===== config.mk =====
export PLATFORM = ihp-sg13g2
export DESIGN_NAME = seg7_reader
export DESIGN_NICKNAME = d
export VERILOG_FILES = /design/src/rtl/seg7_pkg.sv /design/src/rtl/seg7_decode.sv /design/src/rtl/seg7_reader.sv
export SDC_FILE = /design/constraint.sdc
export NUM_CORES = 1
export LEC_CHECK = 0
export BUFFER_PORTS_ARGS = -buffer_cell sg13g2_buf_2
export CORE_ASPECT_RATIO = 0.9
export CORE_MARGIN = 20
export CORE_UTILIZATION = 45
export CTS_CLUSTER_SIZE = 7
export DETAILED_ROUTE_END_ITERATION = 8
export GPL_TIMING_DRIVEN = 0
export PLACE_DENSITY = 0.75
export SYNTH_ARGS = -nofsm -noshare
export SYNTH_HDL_FRONTEND = slang
export SYNTH_SLANG_ARGS = --single-unit

===== constraint.sdc =====
create_clock -name CLK -period 2.7 [get_ports CLK]
set_input_delay 0.405 -clock CLK [delete_from_list [all_inputs] [get_ports CLK]]
set_output_delay 0.405 -clock CLK [all_outputs]
set_load 0.03 [all_outputs]

===== src/rtl/seg7_pkg.sv =====
// Shared types and glyph constants for the 7-segment display reader.
// Glyphs are SEG[7:1] (a..g), active-low.
package seg7_pkg;

  typedef logic [6:0] glyph_t;

  localparam glyph_t GLYPH_0 = 7'b0000001;
  localparam glyph_t GLYPH_1 = 7'b1001111;
  localparam glyph_t GLYPH_2 = 7'b0010010;
  localparam glyph_t GLYPH_3 = 7'b0000110;
  localparam glyph_t GLYPH_4 = 7'b1001100;
  localparam glyph_t GLYPH_5 = 7'b0100100;
  localparam glyph_t GLYPH_6 = 7'b0100000;
  localparam glyph_t GLYPH_7 = 7'b0001111;
  localparam glyph_t GLYPH_8 = 7'b0000000;
  localparam glyph_t GLYPH_9 = 7'b0000100;
  localparam glyph_t GLYPH_A = 7'b0001000;
  localparam glyph_t GLYPH_B = 7'b1100000;
  localparam glyph_t GLYPH_C = 7'b1110010;
  localparam glyph_t GLYPH_D = 7'b1000010;
  localparam glyph_t GLYPH_E = 7'b0110000;
  localparam glyph_t GLYPH_F = 7'b0111000;
  localparam glyph_t BLANK   = 7'b1111111;

  typedef struct packed {
    logic [3:0] nibble;
    logic       recognized;
    logic       blank;
  } decode_t;

  // True when exactly one active-low digit select is asserted.
  function automatic logic single_select(input logic [3:0] dig);
    logic sel;
    case (dig)
      4'b1110, 4'b1101, 4'b1011, 4'b0111: sel = 1'b1;
      default:                            sel = 1'b0;
    endcase
    return sel;
  endfunction

endpackage


===== src/rtl/seg7_decode.sv =====
// Combinational glyph decoder: active-low segment pattern to hex nibble,
// with recognized/blank flags.
module seg7_decode
  import seg7_pkg::*;
(
  input  glyph_t  glyph,
  output decode_t result
);

  always_comb begin
    result.nibble     = 4'h0;
    result.recognized = 1'b1;
    result.blank      = 1'b0;
    unique case (glyph)
      GLYPH_0: result.nibble = 4'h0;
      GLYPH_1: result.nibble = 4'h1;
      GLYPH_2: result.nibble = 4'h2;
      GLYPH_3: result.nibble = 4'h3;
      GLYPH_4: result.nibble = 4'h4;
      GLYPH_5: result.nibble = 4'h5;
      GLYPH_6: result.nibble = 4'h6;
      GLYPH_7: result.nibble = 4'h7;
      GLYPH_8: result.nibble = 4'h8;
      GLYPH_9: result.nibble = 4'h9;
      GLYPH_A: result.nibble = 4'hA;
      GLYPH_B: result.nibble = 4'hB;
      GLYPH_C: result.nibble = 4'hC;
      GLYPH_D: result.nibble = 4'hD;
      GLYPH_E: result.nibble = 4'hE;
      GLYPH_F: result.nibble = 4'hF;
      BLANK: begin
        result.recognized = 1'b0;
        result.blank      = 1'b1;
      end
      default: result.recognized = 1'b0;
    endcase
  end

endmodule


===== src/rtl/seg7_reader.sv =====
// Reads a multiplexed 4-digit 7-segment display bus back into hex values.
// Patterns are synchronized, debounced for STABLE_CYCLES samples, then decoded.
module seg7_reader
  import seg7_pkg::*;
#(
  parameter int unsigned STABLE_CYCLES = 4
) (
  input  logic        CLK,
  input  logic        RESET,
  input  logic [7:0]  SEG,
  input  logic [3:0]  DIG,
  input  logic        CLR_ERR,
  output logic [15:0] VALUE,
  output logic [3:0]  DP,
  output logic [3:0]  DIG_OK,
  output logic        ERR,
  output logic        UPDATE
);

  localparam logic [4:0] CntAccept = 5'(STABLE_CYCLES);
  localparam logic [4:0] CntSat    = 5'(STABLE_CYCLES + 1);

  logic [7:0]  seg_meta_q, seg_sync_q;
  logic [3:0]  dig_meta_q, dig_sync_q;
  logic [11:0] pat;
  logic [11:0] pat_prev_q;
  logic [4:0]  cnt_q, cnt_d;

  logic [15:0] value_q, value_d;
  logic [3:0]  dp_q, dp_d;
  logic [3:0]  ok_q, ok_d;
  logic        err_q, err_d;
  logic        upd_q, upd_d;

  logic [3:0]  acc_dig;
  logic [7:0]  acc_seg;
  logic        accept;
  decode_t     dec;

  assign pat     = {dig_sync_q, seg_sync_q};
  assign acc_dig = pat_prev_q[11:8];
  assign acc_seg = pat_prev_q[7:0];

  // The counter saturates one past the threshold, so the threshold value
  // is seen for exactly one cycle per stable period.
  assign accept = (cnt_q == CntAccept) && single_select(acc_dig);

  seg7_decode u_decode (
    .glyph  (acc_seg[7:1]),
    .result (dec)
  );

  always_comb begin
    cnt_d = cnt_q;
    if (pat != pat_prev_q) begin
      cnt_d = 5'd1;
    end else if (cnt_q != CntSat) begin
      cnt_d = cnt_q + 5'd1;
    end
  end

  always_comb begin
    value_d = value_q;
    dp_d    = dp_q;
    ok_d    = ok_q;
    if (accept) begin
      for (int i = 0; i < 4; i++) begin
        if (!acc_dig[i]) begin
          if (dec.recognized) begin
            value_d[4*i +: 4] = dec.nibble;
          end
          ok_d[i] = dec.recognized;
          dp_d[i] = ~acc_seg[0];
        end
      end
    end
    // A new error wins over a simultaneous clear.
    err_d = (err_q & ~CLR_ERR) | (accept & ~dec.recognized & ~dec.blank);
    upd_d = (value_d != value_q) || (dp_d != dp_q) || (ok_d != ok_q);
  end

  always_ff @(posedge CLK) begin
    if (RESET) begin
      seg_meta_q <= '1;
      seg_sync_q <= '1;
      dig_meta_q <= '1;
      dig_sync_q <= '1;
      pat_prev_q <= '1;
      cnt_q      <= '0;
      value_q    <= '0;
      dp_q       <= '0;
      ok_q       <= '0;
      err_q      <= 1'b0;
      upd_q      <= 1'b0;
    end else begin
      seg_meta_q <= SEG;
      seg_sync_q <= seg_meta_q;
      dig_meta_q <= DIG;
      dig_sync_q <= dig_meta_q;
      pat_prev_q <= pat;
      cnt_q      <= cnt_d;
      value_q    <= value_d;
      dp_q       <= dp_d;
      ok_q       <= ok_d;
      err_q      <= err_d;
      upd_q      <= upd_d;
    end
  end

  assign VALUE  = value_q;
  assign DP     = dp_q;
  assign DIG_OK = ok_q;
  assign ERR    = err_q;
  assign UPDATE = upd_q;

endmodule


===== ihp-sg13g2_excerpts/config.mk =====
# Excerpt of ihp-sg13g2/config.mk
# A value set with ?= is a default, which the design's own settings replace.
export DONT_USE_CELLS += \
sg13g2_lgcp_1 \
sg13g2_sighold \
sg13g2_slgcp_1 \
sg13g2_dfrbp_2
export MIN_ROUTING_LAYER    ?= Metal2
export MAX_ROUTING_LAYER    ?= Metal5

===== ihp-sg13g2_excerpts/tech.lef =====
# Excerpt of ihp-sg13g2/lef/sg13g2_tech.lef
LAYER Metal1
  TYPE ROUTING ;
  DIRECTION HORIZONTAL ;
  PITCH 0.42 ;
  WIDTH 0.16 ;
END Metal1
LAYER Metal2
  TYPE ROUTING ;
  DIRECTION VERTICAL ;
  PITCH 0.48 ;
  WIDTH 0.20 ;
END Metal2
LAYER Metal3
  TYPE ROUTING ;
  DIRECTION HORIZONTAL ;
  PITCH 0.42 ;
  WIDTH 0.20 ;
END Metal3
LAYER Metal4
  TYPE ROUTING ;
  DIRECTION VERTICAL ;
  PITCH 0.48 ;
  WIDTH 0.20 ;
END Metal4
LAYER Metal5
  TYPE ROUTING ;
  DIRECTION HORIZONTAL ;
  PITCH 0.42 ;
  WIDTH 0.20 ;
END Metal5
# Excerpt of ihp-sg13g2/lef/sg13g2_stdcell.lef
SITE CoreSite
  CLASS CORE ;
  SIZE 0.48 BY 3.78 ;
END CoreSite

===== ihp-sg13g2_excerpts/setRC.tcl =====
# Excerpt of ihp-sg13g2/setRC.tcl
# Resistance in kohm and capacitance in pF, per um of wire. Final timing uses extracted values instead.
set_layer_rc -layer Metal2 -resistance 2.53519E-03 -capacitance 1.69121E-04
set_layer_rc -layer Metal3 -resistance 1.54329E-03 -capacitance 1.82832E-04
set_layer_rc -layer Metal4 -resistance 6.31424E-04 -capacitance 1.66454E-04
set_layer_rc -layer Metal5 -resistance 6.84051E-04 -capacitance 8.57431E-05
set_wire_rc -signal -resistance 2.07259E-03 -capacitance 1.73072E-04
set_wire_rc -clock -resistance 2.48603E-03 -capacitance 1.44812E-04

===== ihp-sg13g2_excerpts/cells.lib =====
/* Parts of the Liberty data used for synthesis and timing (excerpt, values as in the source).
   Cells: for some kinds of gate, the type with the most instances after synthesis of run 1. Some
   cells of the worst setup path after layout of run 1 are included. Delay tables are given for some
   arcs of that path. Everything else is left out. */
/* ihp-sg13g2/lib/sg13g2_stdcell_typ_1p20V_25C.lib */
library (sg13g2_stdcell_typ_1p20V_25C) {
  delay_model : table_lookup;
  capacitive_load_unit (1,pf);
  leakage_power_unit : "1pW";
  time_unit : "1ns";
  voltage_unit : "1V";
  nom_temperature : 25;
  nom_voltage : 1.2;
  operating_conditions (sg13g2_stdcell_typ_1p20V_25C) {
    process : 1;
    temperature : 25;
    voltage : 1.2;
  }
  lu_table_template (TIMING_DELAY_7x7ds1) {
    variable_1 : input_net_transition;
    variable_2 : total_output_net_capacitance;
  }
  cell (sg13g2_a22oi_1) {
    area : 10.8486;
    cell_leakage_power : 138.865;
    pin (Y) {
      direction : "output";
      function : "!((A1*A2)+(B1*B2))";
    }
    pin (A1) {
      direction : "input";
      capacitance : 0.00310361;
    }
    pin (A2) {
      direction : "input";
      capacitance : 0.00309569;
    }
    pin (B1) {
      direction : "input";
      capacitance : 0.00303787;
    }
    pin (B2) {
      direction : "input";
      capacitance : 0.00301539;
    }
  }
  cell (sg13g2_dfrbpq_1) {
    area : 48.9888;
    cell_leakage_power : 510.516;
    pin (Q) {
      direction : "output";
      function : "IQ";
      timing () {
        related_pin : "CLK";
        timing_sense : non_unate;
        timing_type : rising_edge;
        cell_rise (TIMING_DELAY_7x7ds1) {
          index_1 ("0.0186, 0.0966, 0.174, 0.3294, 0.6408, 1.263, 2.5074");
          index_2 ("0.001, 0.0234, 0.039, 0.0648, 0.108, 0.18, 0.3");
          values ( \
            "0.156312, 0.221556, 0.264872, 0.336742, 0.456284, 0.655461, 0.98727", \
            "0.193883, 0.259702, 0.303134, 0.374646, 0.494267, 0.693571, 1.02603", \
            "0.219552, 0.28525, 0.328671, 0.400172, 0.519756, 0.718981, 1.05283", \
            "0.258003, 0.323679, 0.367198, 0.438686, 0.558207, 0.75734, 1.0894", \
            "0.313349, 0.378983, 0.422406, 0.494019, 0.613563, 0.812697, 1.14462", \
            "0.389671, 0.455303, 0.498808, 0.570266, 0.689911, 0.889149, 1.22102", \
            "0.492522, 0.55849, 0.601935, 0.673454, 0.793027, 0.992345, 1.32417" \
          );
        }
      }
    }
    pin (CLK) {
      direction : "input";
      capacitance : 0.00276968;
    }
    pin (D) {
      direction : "input";
      capacitance : 0.00141962;
    }
    pin (RESET_B) {
      direction : "input";
      capacitance : 0.00508666;
    }
    ff (IQ,IQN) {
      clear : "RESET_B'";
      clocked_on : "CLK";
      next_state : "D";
    }
  }
  cell (sg13g2_nand2_1) {
    area : 7.2576;
    cell_leakage_power : 81.2456;
    pin (Y) {
      direction : "output";
      function : "!(A*B)";
    }
    pin (A) {
      direction : "input";
      capacitance : 0.00288593;
    }
    pin (B) {
      direction : "input";
      capacitance : 0.00297812;
    }
  }
  cell (sg13g2_nor2_1) {
    area : 7.2576;
    cell_leakage_power : 82.9235;
    pin (Y) {
      direction : "output";
      function : "!(A+B)";
    }
    pin (A) {
      direction : "input";
      capacitance : 0.00304068;
    }
    pin (B) {
      direction : "input";
      capacitance : 0.00291906;
    }
  }
  cell (sg13g2_o21ai_1) {
    area : 9.072;
    pin (Y) {
      direction : "output";
      function : "!((A1+A2)*B1)";
      timing () {
        related_pin : "A2";
        timing_sense : negative_unate;
        timing_type : combinational;
        cell_rise (TIMING_DELAY_7x7ds1) {
          index_1 ("0.0186, 0.0966, 0.174, 0.3294, 0.6408, 1.263, 2.5074");
          index_2 ("0.001, 0.0234, 0.039, 0.0648, 0.108, 0.18, 0.3");
          values ( \
            "0.0584838, 0.216364, 0.323736, 0.501108, 0.797254, 1.29094, 2.11355", \
            "0.0878974, 0.251992, 0.359716, 0.537206, 0.834034, 1.32767, 2.1505", \
            "0.108542, 0.286795, 0.394957, 0.572486, 0.869307, 1.3633, 2.186", \
            "0.138326, 0.351492, 0.466028, 0.646014, 0.942668, 1.43697, 2.25916", \
            "0.182284, 0.454787, 0.590403, 0.787454, 1.09313, 1.58775, 2.4096", \
            "0.246029, 0.602823, 0.773941, 1.01491, 1.36082, 1.8818, 2.7062", \
            "0.341258, 0.812032, 1.03885, 1.34698, 1.78162, 2.39048, 3.28783" \
          );
        }
      }
    }
    pin (A1) {
      direction : "input";
      capacitance : 0.00337155;
    }
    pin (A2) {
      direction : "input";
      capacitance : 0.0033406;
    }
    pin (B1) {
      direction : "input";
      capacitance : 0.00320963;
    }
  }
  cell (sg13g2_or2_1) {
    area : 9.072;
    cell_leakage_power : 114.895;
    pin (X) {
      direction : "output";
      function : "(A+B)";
    }
    pin (A) {
      direction : "input";
      capacitance : 0.00246875;
    }
    pin (B) {
      direction : "input";
      capacitance : 0.00229712;
    }
  }
}

The excerpt's cells in the synthesized netlist of run 1
{"cell": "dfrbpq_1", "count": 67, "total_area_um2": 3282.2}
{"cell": "nor2_1", "count": 41, "total_area_um2": 297.6}
{"cell": "or2_1", "count": 40, "total_area_um2": 362.9}
{"cell": "a22oi_1", "count": 32, "total_area_um2": 347.2}
{"cell": "nand2_1", "count": 30, "total_area_um2": 217.7}
{"cell": "o21ai_1", "count": 20, "total_area_um2": 181.4}
{"cell": "types not in the excerpt (25)", "count": 147, "total_area_um2": 1585.8}
{"cell": "total", "count": 377, "total_area_um2": 6274.8}

Slew, load and delay along the final worst setup path of run 1
With extracted wires. A load is pins plus wire; the timer also models wire resistance, so a delay can differ from the table's value at that load.
{"block": "layout_launch", "kind": "flip-flop to flip-flop", "launch_clk_at_ns": 0.3291}
{"cell": "dfrbpq_1", "pins": "CLK to Q", "edge_in_out": "rise to rise", "wire_delay_in_ns": 0.0000, "input_slew_ns": 0.0356, "fanout": 1, "load_cap_pF": 0.0031, "cell_delay_ns": 0.1706}
{"cell": "buf_2", "pins": "A to X", "edge_in_out": "rise to rise", "wire_delay_in_ns": 0.0000, "input_slew_ns": 0.0246, "fanout": 2, "load_cap_pF": 0.0064, "cell_delay_ns": 0.0672}
{"cell": "buf_1", "pins": "A to X", "edge_in_out": "rise to rise", "wire_delay_in_ns": 0.0000, "input_slew_ns": 0.0251, "fanout": 8, "load_cap_pF": 0.0385, "cell_delay_ns": 0.1599}
{"cell": "nand2b_1", "pins": "B to Y", "edge_in_out": "rise to fall", "wire_delay_in_ns": 0.0006, "input_slew_ns": 0.1622, "fanout": 4, "load_cap_pF": 0.0215, "cell_delay_ns": 0.1833}
{"cell": "nor4_1", "pins": "C to Y", "edge_in_out": "fall to rise", "wire_delay_in_ns": 0.0003, "input_slew_ns": 0.1508, "fanout": 2, "load_cap_pF": 0.0118, "cell_delay_ns": 0.2655}
{"cell": "buf_1", "pins": "A to X", "edge_in_out": "rise to rise", "wire_delay_in_ns": 0.0002, "input_slew_ns": 0.2537, "fanout": 3, "load_cap_pF": 0.0251, "cell_delay_ns": 0.1916}
{"cell": "buf_1", "pins": "A to X", "edge_in_out": "rise to rise", "wire_delay_in_ns": 0.0003, "input_slew_ns": 0.1098, "fanout": 8, "load_cap_pF": 0.0420, "cell_delay_ns": 0.2044}
{"cell": "nand2_1", "pins": "B to Y", "edge_in_out": "rise to fall", "wire_delay_in_ns": 0.0008, "input_slew_ns": 0.1763, "fanout": 1, "load_cap_pF": 0.0039, "cell_delay_ns": 0.0900}
{"cell": "o21ai_1", "pins": "B1 to Y", "edge_in_out": "fall to rise", "wire_delay_in_ns": 0.0000, "input_slew_ns": 0.0519, "fanout": 1, "load_cap_pF": 0.0059, "cell_delay_ns": 0.0551}
{"cell": "a221oi_1", "pins": "C1 to Y", "edge_in_out": "rise to fall", "wire_delay_in_ns": 0.0001, "input_slew_ns": 0.1176, "fanout": 1, "load_cap_pF": 0.0057, "cell_delay_ns": 0.0706}
{"cell": "o21ai_1", "pins": "A2 to Y", "edge_in_out": "fall to rise", "wire_delay_in_ns": 0.0001, "input_slew_ns": 0.0938, "fanout": 1, "load_cap_pF": 0.0050, "cell_delay_ns": 0.1164}
{"cell": "o21ai_1", "pins": "A1 to Y", "edge_in_out": "rise to fall", "wire_delay_in_ns": 0.0000, "input_slew_ns": 0.0932, "fanout": 1, "load_cap_pF": 0.0047, "cell_delay_ns": 0.0889}
{"cell": "a21oi_1", "pins": "A1 to Y", "edge_in_out": "fall to rise", "wire_delay_in_ns": 0.0001, "input_slew_ns": 0.0530, "fanout": 1, "load_cap_pF": 0.0058, "cell_delay_ns": 0.0868}
{"block": "layout_path_end", "arrival_ns": 2.0820, "required_ns": 2.8923, "slack_ns": 0.8103}

==> results of run 1 <==
-- layer usage --
metal | up-vias | track usage | share of wire
Metal4 | 4 | 0 | 0.041
Metal5 | - | 0 | 0.0025
Metal3 | 114 | 0.107 | 0.44
Metal1 | 1579 | - | -
Metal2 | 1354 | 0.164 | 0.51
-- placed cells by master, fill, tap and decap left out, types with 2 or more instances in the layout --
| master | instances |
|---|---|
| a21oi_1 | 16 |
| a221oi_1 | 2 |
| a22oi_1 | 32 |
| and2_1 | 5 |
| buf_1 | 32 |
| buf_2 | 40 |
| buf_4 | 2 |
| buf_8 | 22 |
| dfrbpq_1 | 67 |
| inv_1 | 22 |
| mux2_1 | 3 |
| nand2_1 | 30 |
| nand2b_1 | 18 |
| nand3_1 | 9 |
| nand3b_1 | 3 |
| nand4_1 | 9 |
| nor2_1 | 41 |
| nor2b_1 | 11 |
| nor3_1 | 9 |
| nor4_1 | 6 |
| o21ai_1 | 20 |
| or2_1 | 40 |
| tiehi | 67 |
| xnor2_1 | 14 |
| xor2_1 | 5 |
-- power groups by stage --
stage | registers (mW) | clock network (mW) | logic [mW]
floorplan | 1.33 | 0 | 0.0538
global placement | 1.33 | 0 | 0.0687
detailed placement | 1.33 | 0 | 0.0766
CTS | 1.32 | 0.768 | 0.0769
global route | 1.32 | 0.809 | 0.0876
finish | 1.32 | 0.750 | 0.0790
-- cell usage after synthesis --
master,n
nor3_1,9
nand3_1,9
mux2_1,3
nor4_1,6
tiehi,1
inv_1,9
or2_1,40
nor2_1,41
a22oi_1,32
xor2_1,5
a221oi_1,2
nand2_1,30
nand2b_1,18
buf_8,6
buf_2,1
a21o_1,1
nand3b_1,3
xnor2_1,14
buf_4,1
and4_1,1
or3_2,1
nor2b_1,11
or3_1,1
nor4_2,1
buf_1,13
nor3_2,1
dfrbpq_1,67
o21ai_1,20
and2_1,5
a21oi_1,16
nand4_1,9
-- flip-flops by register name, indices dropped and copies added (netlist names) --
| signal | count |
|---|---|
| dig_meta_q | 4 |
| dig_sync_q | 4 |
| DIG_OK | 4 |
| ERR | 1 |
| seg_meta_q | 8 |
| cnt_q | 5 |
| seg_sync_q | 8 |
| DP | 4 |
| VALUE | 16 |
| pat_prev_q | 12 |
| UPDATE | 1 |
-- worst register-to-register path, delay by kind of cell, from the launching register on --
| family | cells | stage delay (ns) |
|---|---|---|
| buf+inv | 4 | 0.62 |
| simple gates | 3 | 0.54 |
| compound gates | 5 | 0.43 |
| flops | 1 | 0.17 |
-- worst paths after layout --
path | end | from | slack, ns | depth (start not counted)
setup / recovery | UPDATE | pat_prev_q[8] | 0.81 | 12
hold / removal | seg_meta_q[3] | SEG[3] | 0.24 | 2
setup reg to reg | UPDATE | pat_prev_q[8] | 0.81 | 12
hold reg to reg | seg_sync_q[2] | seg_meta_q[2] | 0.28 | 1
-- cell type report --
type                            count  share of cell area
Buffer                             21              0.0337
Clock buffer                       17              0.0508
Inverter                            9             0.00635
Multi-Input combinational cell    279               0.347
Tie cell                           67              0.0631
Clock inverter                     13             0.00918
Sequential cell                    67               0.426
Timing Repair Buffer               58              0.0638
-- logic make-up (layout without fill, tap and decap cells) --
logic type             after synthesis  count (layout)  share of synthesized area
AND/OR/NAND/NOR                    186             186                      0.260
AO/OA/AOI/OAI                       71              71                      0.114
flip-flops                          67              67                      0.523
buffers and inverters               30             118                     0.0492
XOR/XNOR                            19              19                     0.0440
multiplexers                         3               3                    0.00867
other                                1              67                    0.00116
==> metrics.csv, run 1 <==
metric,value,unit
timing.fmax,529,MHz
core-area,13200,um2
dpl_worst_slack,0.874,ns
hold_violations,0,
synthCells,377,
yosysTopAreaCellShare,0.523,
placed_area,7250,um2
p_leak,381,nW
setup_tns,0,ns
nets,535,
fin_hold_ws,0.238,ns
wl_metal4,499,um
area_growth,22.8,%
fin_cells,531,
power,2.15,mW
p_sw,342,uW
synth_top_area_cell,dfrbpq_1,
nWellTaps,0,
via_count,3051,
violations,max-fanout violations,
grt_pass1_vias,2933,
fillCellCount,718,
critPathKind,flop to flop,
yosysWarnings,1,
pwr-share-seq,0.614,
drt-wirelength-per-cell,22.8,um
crit_buf_inv,4,
ir_worst_vdd,6030,uV
clk_path_buf_depth,2,
slowest_stage,nor4_1,
grt-ovfl-total,0,
dpl.cell_count,501,
finalSetupViolations,0,
fin_crit_sh,0.700,
cts_setup_buffers,0,
maxCapViolations,0,
postCtsResizedCells,0,
multiInputGateArea,2680,um2
final-seq-area,3280,um2
pwr-share-clk,0.349,
cts_tree,done,
antenna_cells,0,
io-pin-count,41,
wirelength_metal2,6.20,mm
synth_seq_area_share,0.523,
wl_metal3,5.37,mm
cp_max_fo,8,
grt_max_degree,17,
period_needed,1.89,ns
outcome,"complete, but fails checks",
cp_top_family,buffers and inverters,
avgSynthCellArea,16.6,um2
fin_util,0.586,
rsz0062_at_grt,false,
ys_seq_elements,67,
chipHeight,152,um
drive_gt1_frac,0.126,
drc_errors,0,
drv_fanout,1,
crit_chain,"buf_2, buf_1, nand2b_1, nor4_1, buf_1, buf_1, nand2_1, o21ai_1, a221oi_1, o21ai_1, o21ai_1, a21oi_1",
port_buffers,39,
die_area,25000,um2
row_count,28,
track_usage,0.0666,
cp-start-kind,flop,
fin_area,7710,um2
first_iter_violations,232,
setup_ws,0.810,ns
clk_latency,0.33,ns
clock_sinks,67,
p_comb_frac,0.037,
cp_data_arrival_time,2.08,ns
synth_area_leaders,"dfrbpq_1 52%, or2_1 5.8%, a22oi_1 5.5%, nor2_1 4.7%, nand2_1 3.5%",
skew,0.00457,ns
drv_slew,0,
routabilityCongestion,0.489,
syn_area,6280,um2
finalWirelength,12.1,mm
first_pass_iters,4,
max_slew_margin,0.835,
root_buffer,buf_4,
cts_buffers,17,
end_kind,flop,
via_per_inst,5.75,
p_int,1.80,mW
htreeDepth,4,
hpwl,9.35,mm
die_width,164,um
grt_antenna_before_repair,0,
worst_pin_slew,0.415,ns
synth_cell_type_count,31,
grt_pass1_wl,19.0,mm
switching_share,0.159,
cts.clk_slew.worst_paths,0.04,ns
worst-endpoint-required,2.89,ns
ant_nets,0,
cts_hold_buf,0,
slowest_delay,0.27,ns
initial_utilization,0.477,
min_path_type,input pin to flop,
cellPowerDensity,278,nW/um2
Power figures use the tool's default switching activity.
==> inputs of run 2 (changes only) <==
--- a/config.mk
+++ b/config.mk
@@ -5,6 +5,7 @@
 export SDC_FILE = /design/constraint.sdc
 export NUM_CORES = 1
 export LEC_CHECK = 0
+export ABC_AREA = 1
 export BUFFER_PORTS_ARGS = -buffer_cell sg13g2_buf_2
 export CORE_ASPECT_RATIO = 0.9
 export CORE_MARGIN = 20
@@ -12,7 +13,7 @@
 export CTS_CLUSTER_SIZE = 7
 export DETAILED_ROUTE_END_ITERATION = 8
 export GPL_TIMING_DRIVEN = 0
-export PLACE_DENSITY = 0.75
+export PLACE_DENSITY = 0.78
 export SYNTH_ARGS = -nofsm -noshare
 export SYNTH_HDL_FRONTEND = slang
 export SYNTH_SLANG_ARGS = --single-unit
==> constraint.sdc (replaced) <==
create_clock -name CLK -period 1.66 [get_ports CLK]
set_input_delay 0.249 -clock CLK [delete_from_list [all_inputs] [get_ports CLK]]
set_output_delay 0.249 -clock CLK [all_outputs]
set_load 0.03 [all_outputs]
==> run 2 against run 1 <==
Clock power up 63%; worst setup slack got worse by 0.75 ns; synthesized area up 5.9%; final area up 12%; utilization grew 3.1 points; the flow still finishes with violations (max-fanout violations); clock skew grew 0.0017 ns; power is 62% higher; critical path depth is 7 higher; synthesized cell count increased by 20%; global-route usage decreased by 0.17 points; first-iteration DRC count fell by 8.6%.
==> metrics.csv, run 2 <==
metric,value,unit,change
p_leak,395,nW,was 381 nW
die_area,26100,um2,was 25000 um2
yosysTopAreaCellShare,0.494,,was 0.523
cts_tree,done,,unchanged
first_iter_violations,212,,was 232
max_slew_margin,0.888,,was 0.835
cp_data_arrival_time,1.82,ns,was 2.08 ns
htreeDepth,4,,unchanged
ant_nets,0,,unchanged
port_buffers,40,,was 39
core-area,14000,um2,was 13200 um2
grt_pass1_vias,3134,,was 2933
synth_top_area_cell,dfrbpq_1,,unchanged
rsz0062_at_grt,true,,was false
area_growth,30.0,%,was 22.8%
grt-ovfl-total,0,,unchanged
routabilityCongestion,0.503,,was 0.489
finalSetupViolations,0,,unchanged
synth_area_leaders,"dfrbpq_1 49%, nand2_1 10%, nor2_1 6.4%, nand2b_1 6.1%, nand3_1 3.7%",,"was dfrbpq_1 52%, or2_1 5.8%, a22oi_1 5.5%, nor2_1 4.7%, nand2_1 3.5%"
drive_gt1_frac,0.248,,was 0.126
busiest_layer,Metal2,,unchanged
violations,max-fanout violations,,unchanged
outcome,"complete, but fails checks",,unchanged
worst_pin_slew,0.281,ns,was 0.415 ns
drv_slew,0,,unchanged
r2r-start,pat_prev_q[7],,was pat_prev_q[8]
skew,0.00631,ns,was 0.00457 ns
ys_seq_elements,67,,unchanged
timing.fmax,624,MHz,was 529 MHz
clock_sinks,67,,unchanged
cts.clk_slew.worst_paths,0.03,ns,was 0.04 ns
critPathKind,flop to flop,,unchanged
drc_errors,0,,unchanged
cp-start-kind,flop,,unchanged
die_width,168,um,was 164 um
via_count,3340,,was 3051
antenna_cells,0,,unchanged
mostFrequentLayoutCell,nand2_1,,
ir_worst_vdd,20700,uV,was 6030 uV
synth_seq_area_share,0.494,,was 0.523
layout_common_cells,"73 x nand2_1, 67 x tiehi, 60 x dfrbpq_1",,"was 67 x dfrbpq_1, 67 x tiehi, 41 x nor2_1"
synth_cell_type_count,29,,was 31
cellPowerDensity,404,nW/um2,was 278 nW/um2
crit_start,pat_prev_q[7],,was pat_prev_q[8]
grt_antenna_before_repair,0,,unchanged
clk_path_buf_depth,2,,unchanged
fin_cells,633,,was 531
min_path_type,input pin to flop,,unchanged
grt_max_degree,17,,unchanged
grt_pass1_wl,19.2,mm,was 19.0 mm
use_metal3,0.103,,was 0.107
nets,637,,was 535
dpl.cell_count,570,,was 501
groute.layer.metal2.usage,0.164,,about the same
period_needed,1.60,ns,was 1.89 ns
cts_buffers,17,,unchanged
synth_commonest_cells,"93 x nand2_1, 67 x dfrbpq_1, 59 x nor2_1",,"was 67 x dfrbpq_1, 41 x nor2_1, 40 x or2_1"
power,3.49,mW,was 2.15 mW
hpwl,9.31,mm,was 9.35 mm
maxCapViolations,0,,unchanged
end_kind,flop,,unchanged
hold_violations,0,,unchanged
use_metal4,0.000708,,was 0
via_per_inst,5.28,,was 5.75
fin_crit_sh,0.966,,was 0.700
track_usage,0.0650,,was 0.0666
fillCellCount,706,,was 718
drt-wirelength-per-cell,20.1,um,was 22.8 um
syn_area,6640,um2,was 6280 um2
yosysWarnings,1,,unchanged
first_pass_iters,4,,unchanged
finalWirelength,12.7,mm,was 12.1 mm
drv_fanout,1,,unchanged
avgSynthCellArea,14.7,um2,was 16.6 um2
synth_ff_type,dfrbpq_1,,unchanged
hp-start,RESET,,was SEG[3]
cp_max_fo,8,,unchanged
synth.most_common_cell,nand2_1,,was dfrbpq_1
nWellTaps,0,,unchanged
clk_latency,0.33,ns,about the same
io-pin-count,41,,unchanged
row_count,29,,was 28
synthCells,451,,was 377
root_buffer,buf_4,,unchanged
initial_utilization,0.475,,was 0.477
chipHeight,155,um,was 152 um
worst-endpoint-required,1.87,ns,was 2.89 ns
largest_reg_flops,16,,unchanged
## run 2: where the power goes
part / switching (mW) / total (mW) / internal (mW)
registers: 0.0141 / 2.15 / 2.13
logic: 0.0669 / 0.120 / 0.0531
clock network: 0.471 / 1.22 / 0.749
## run 2: final timing paths
kind	to	slack, ns	cells after the start
worst min-delay path	DIG_OK[1]	0.07	2
worst max-delay path	UPDATE	0.06	19
worst max register to register	UPDATE	0.06	19
worst min register to register	dig_sync_q[1]	0.26	1
## run 2: cell families (layout without fill, tap and decap cells)
group,count (synthesis),after routing,share of synthesized area
AOI/OAI and AO/OA,31,31,0.0442
buffers and inverters,48,164,0.0568
DFF,67,67,0.494
other,1,67,0.00109
and+or+nand+nor,289,289,0.371
xor gates and xnor gates,15,15,0.0328
## run 2: critical path: stages (launching register included)
cell and delay (ns):
dfrbpq_1 0.19, buf_8 0.07, buf_8 0.07, inv_4 0.04
nand3_1 0.08, buf_1 0.09, nor2_2 0.04, nor2_2 0.05
nand2_2 0.05, nor2_2 0.06, nand2_2 0.07, buf_8 0.09
buf_8 0.08, nand2_2 0.05, nor3_2 0.04, nor2_1 0.08
nor2b_2 0.12, nand3_1 0.08, nor2_1 0.07, nor2b_1 0.04
## run 2: stage by stage
step / utilization / TNS, ns / setup slack [ns] / area (um2) / hold slack (ns)
floorplan: - / 0 / 0.300 / 7120 / 0.253
global placement: 0.535 / 0 / 0.0429 / 7490 / 0.254
detailed placement: 0.542 / -0.233 / -0.233 / 7580 / 0.255
CTS: 0.582 / 0 / 0.00156 / 8150 / 0.0511
global route: 0.617 / -0.0537 / -0.0537 / 8640 / 0.0332
finish: 0.617 / 0 / 0.0571 / 8640 / 0.0668
## run 2: layout make-up
class,count,area [um2],share of cell area
Sequential cell,67,3290,0.381
Multi-Input combinational cell,335,3140,0.364
Timing Repair Buffer,87,873,0.101
Tie cell,67,486,0.0563
Clock buffer,17,392,0.0454
Inverter,36,230,0.0267
Buffer,11,147,0.0170
Clock inverter,13,70.8,0.00819
## run 2: timing repair
item / in CTS / in global routing
pin swaps: 6 / 26
setup endpoints to repair: 2 / 4
endpoints found under the hold margin: 0 / 0
resized for setup: 17 / 63
setup buffers: 6 / 28
hold buffers: 0 / 0
## run 2: per-layer routing
layer | routed length, um | share of wire
Metal2 | 6460 | 0.51
Metal3 | 5330 | 0.42
Metal4 | 894 | 0.070
Metal5 | 32 | 0.0025
==> inputs of run 3 (changes only) <==
--- a/config.mk
+++ b/config.mk
@@ -14,6 +14,7 @@
 export DETAILED_ROUTE_END_ITERATION = 8
 export GPL_TIMING_DRIVEN = 0
 export PLACE_DENSITY = 0.78
+export SETUP_SLACK_MARGIN = 0.15
 export SYNTH_ARGS = -nofsm -noshare
 export SYNTH_HDL_FRONTEND = slang
 export SYNTH_SLANG_ARGS = --single-unit
==> run 3 against run 2 <==
The flow still finishes with violations (max-fanout violations); clock skew shrank 0.0012 ns; utilization rose by 2.8 points; non-clock buffer count grew 36; highest routed layer unchanged; final cell count up 5.7%; final area increased by 4.5%; clock-buffer cell count stayed put; largest cell class unchanged; worst setup slack lost 0.037 ns; first-iteration DRC count stayed put; sequential share of layout area down 1.6 points; hold slack gained 0.0074 ns; fmax shrank 2.3%; global-route usage grew 0.62 points.
==> metrics.csv, run 3 (synthesis gave the netlist of run 2 again) <==
metric,value,unit,change
cp_max_fo,5,,was 8
cts_hold_buf,0,,unchanged
maxCapViolations,0,,unchanged
initial_utilization,0.475,,unchanged
ir_worst_vdd,3880,uV,was 20700 uV
drive_gt1_frac,0.259,,was 0.248
hold_violations,0,,unchanged
first_pass_iters,4,,unchanged
row_count,29,,unchanged
p_leak,375,nW,was 395 nW
period_needed,1.64,ns,was 1.60 ns
rsz0062_at_grt,true,,unchanged
end_kind,flop,,unchanged
die_width,168,um,unchanged
cts_tree,done,,unchanged
setup_ws,0.0201,ns,was 0.0571 ns
slowest_stage,dfrbpq_2,,was dfrbpq_1
fin_area,9030,um2,was 8640 um2
timing.fmax,610,MHz,was 624 MHz
grt_antenna_before_repair,0,,unchanged
drc_errors,0,,unchanged
first_iter_violations,212,,unchanged
cp-start-kind,flop,,unchanged
largest_reg_flops,16,,unchanged
slowest_delay,0.19,ns,about the same
grt_pass1_wl,20.9,mm,was 19.2 mm
via_count,3520,,was 3340
worst-endpoint-required,1.86,ns,was 1.87 ns
finalSetupViolations,0,,unchanged
core-area,14000,um2,unchanged
grt_pass1_vias,3317,,was 3134
root_buffer,buf_4,,unchanged
drv_fanout,1,,unchanged
skew,0.00510,ns,was 0.00631 ns
power,3.50,mW,was 3.49 mW
clock_sinks,67,,unchanged
via_per_inst,5.26,,was 5.28
worst_pin_slew,0.297,ns,was 0.281 ns
dpl_worst_slack,-0.233,ns,unchanged
cellPowerDensity,388,nW/um2,was 404 nW/um2
track_usage,0.0711,,was 0.0650
finalWirelength,13.8,mm,was 12.7 mm
min_path_type,input pin to flop,,unchanged
setup_tns,0,ns,unchanged
cpMostUsedCell,buf_1,,was buf_8
crit_buf_inv,8,,was 6
clk_latency,0.33,ns,about the same
clk_path_buf_depth,2,,unchanged
nets,673,,was 637
cts_buffers,17,,unchanged
crit_chain,"inv_2, nor2_2, nand3_1, nor2b_2, nand2_2, buf_1, buf_1, buf_1, buf_1, buf_1, buf_1, inv_2, nand2_2, nor3_2, nor2_1, nand2_1, nor2_1, nand2_1, nor2_1, nor2b_1",,"was buf_8, buf_8, inv_4, nand3_1, buf_1, nor2_2, nor2_2, nand2_2, nor2_2, nand2_2, buf_8, buf_8, nand2_2, nor3_2, nor2_1, nor2b_2, nand3_1, nor2_1, nor2b_1"
placed_area,7580,um2,unchanged
routabilityCongestion,0.503,,unchanged
drv_slew,0,,unchanged
max_slew_margin,0.882,,was 0.888
layout_common_cells,"74 x buf_1, 74 x nand2_1, 67 x tiehi",,"was 73 x nand2_1, 67 x tiehi, 60 x dfrbpq_1"
fin_hold_ws,0.0742,ns,was 0.0668 ns
critPathKind,flop to flop,,unchanged
nWellTaps,0,,unchanged
io-pin-count,41,,unchanged
cp_data_arrival_time,1.84,ns,was 1.82 ns
htreeDepth,4,,unchanged
ant_nets,0,,unchanged
port_buffers,40,,unchanged
drt-wirelength-per-cell,20.7,um,was 20.1 um
chipHeight,155,um,unchanged
antenna_cells,0,,unchanged
violations,max-fanout violations,,unchanged
grt-ovfl-total,0,,unchanged
fin_crit_sh,0.988,,was 0.966
hpwl,9.31,mm,unchanged
die_area,26100,um2,unchanged
area_growth,35.9,%,was 30.0%
cts.clk_slew.worst_paths,0.03,ns,about the same
outcome,"complete, but fails checks",,unchanged
cp_top_family,simple AND/OR/NAND/NOR gates,,unchanged
grt_max_degree,17,,unchanged
-- run 3: final timing paths --
kind | start | end | slack, ns | cells past startpoint
hold reg to reg | dig_meta_q[1] | dig_sync_q[1] | 0.26 | 1
setup / recovery | cnt_q[2] | UPDATE | 0.02 | 20
setup reg to reg | cnt_q[2] | UPDATE | 0.02 | 20
hold / removal | RESET | DIG_OK[1] | 0.07 | 2
-- run 3: metal layers --
layer | vias to the layer above | wire [um] | global-route usage
Metal1 | 1846 | - | -
Metal5 | - | 41 | 0
Metal4 | 4 | 1080 | 0.00301
Metal2 | 1501 | 7130 | 0.185
Metal3 | 169 | 5580 | 0.107
-- run 3: area by class of cell --
type                       instances  area [um2]
multi-input combinational        335        3200
sequential                        67        3300
tie                               67         486
timing repair buffer             122        1160
fill                             686        4970
buffer                            12         171
clock buffer                      17         392
inverter                          36         250
clock inverter                    13        70.8
-- run 3: power breakdown --
group | internal, mW | total [mW] | switching [mW]
Combinational | 0.0561 | 0.127 | 0.0706
Sequential | 2.13 | 2.15 | 0.0144
Clock | 0.749 | 1.22 | 0.476
-- run 3: worst register-to-register path, stage by stage, from the launching register on --
cell      delay [ns]
dfrbpq_2        0.19
inv_2           0.03
nor2_2          0.06
nand3_1         0.12
nor2b_2         0.10
nand2_2         0.13
buf_1           0.10
buf_1           0.06
buf_1           0.07
buf_1           0.07
buf_1           0.06
buf_1           0.08
inv_2           0.04
nand2_2         0.06
nor3_2          0.07
nor2_1          0.05
nand2_1         0.04
nor2_1          0.03
nand2_1         0.04
nor2_1          0.04
nor2b_1         0.05
-- run 3: what timing repair did --
action,in CTS,in global routing
setup buffers,42,27
gates cloned,0,0
endpoints found under the setup margin,12,12
gates resized for setup,66,29
pin swaps,29,20
-- run 3: per-stage QoR --
| step | cells | util |
|---|---|---|
| floorplan | 517 | - |
| global placement | 557 | 0.535 |
| detailed placement | 570 | 0.542 |
| CTS | 642 | 0.623 |
| global route | 669 | 0.645 |
| finish | 669 | 0.645 |
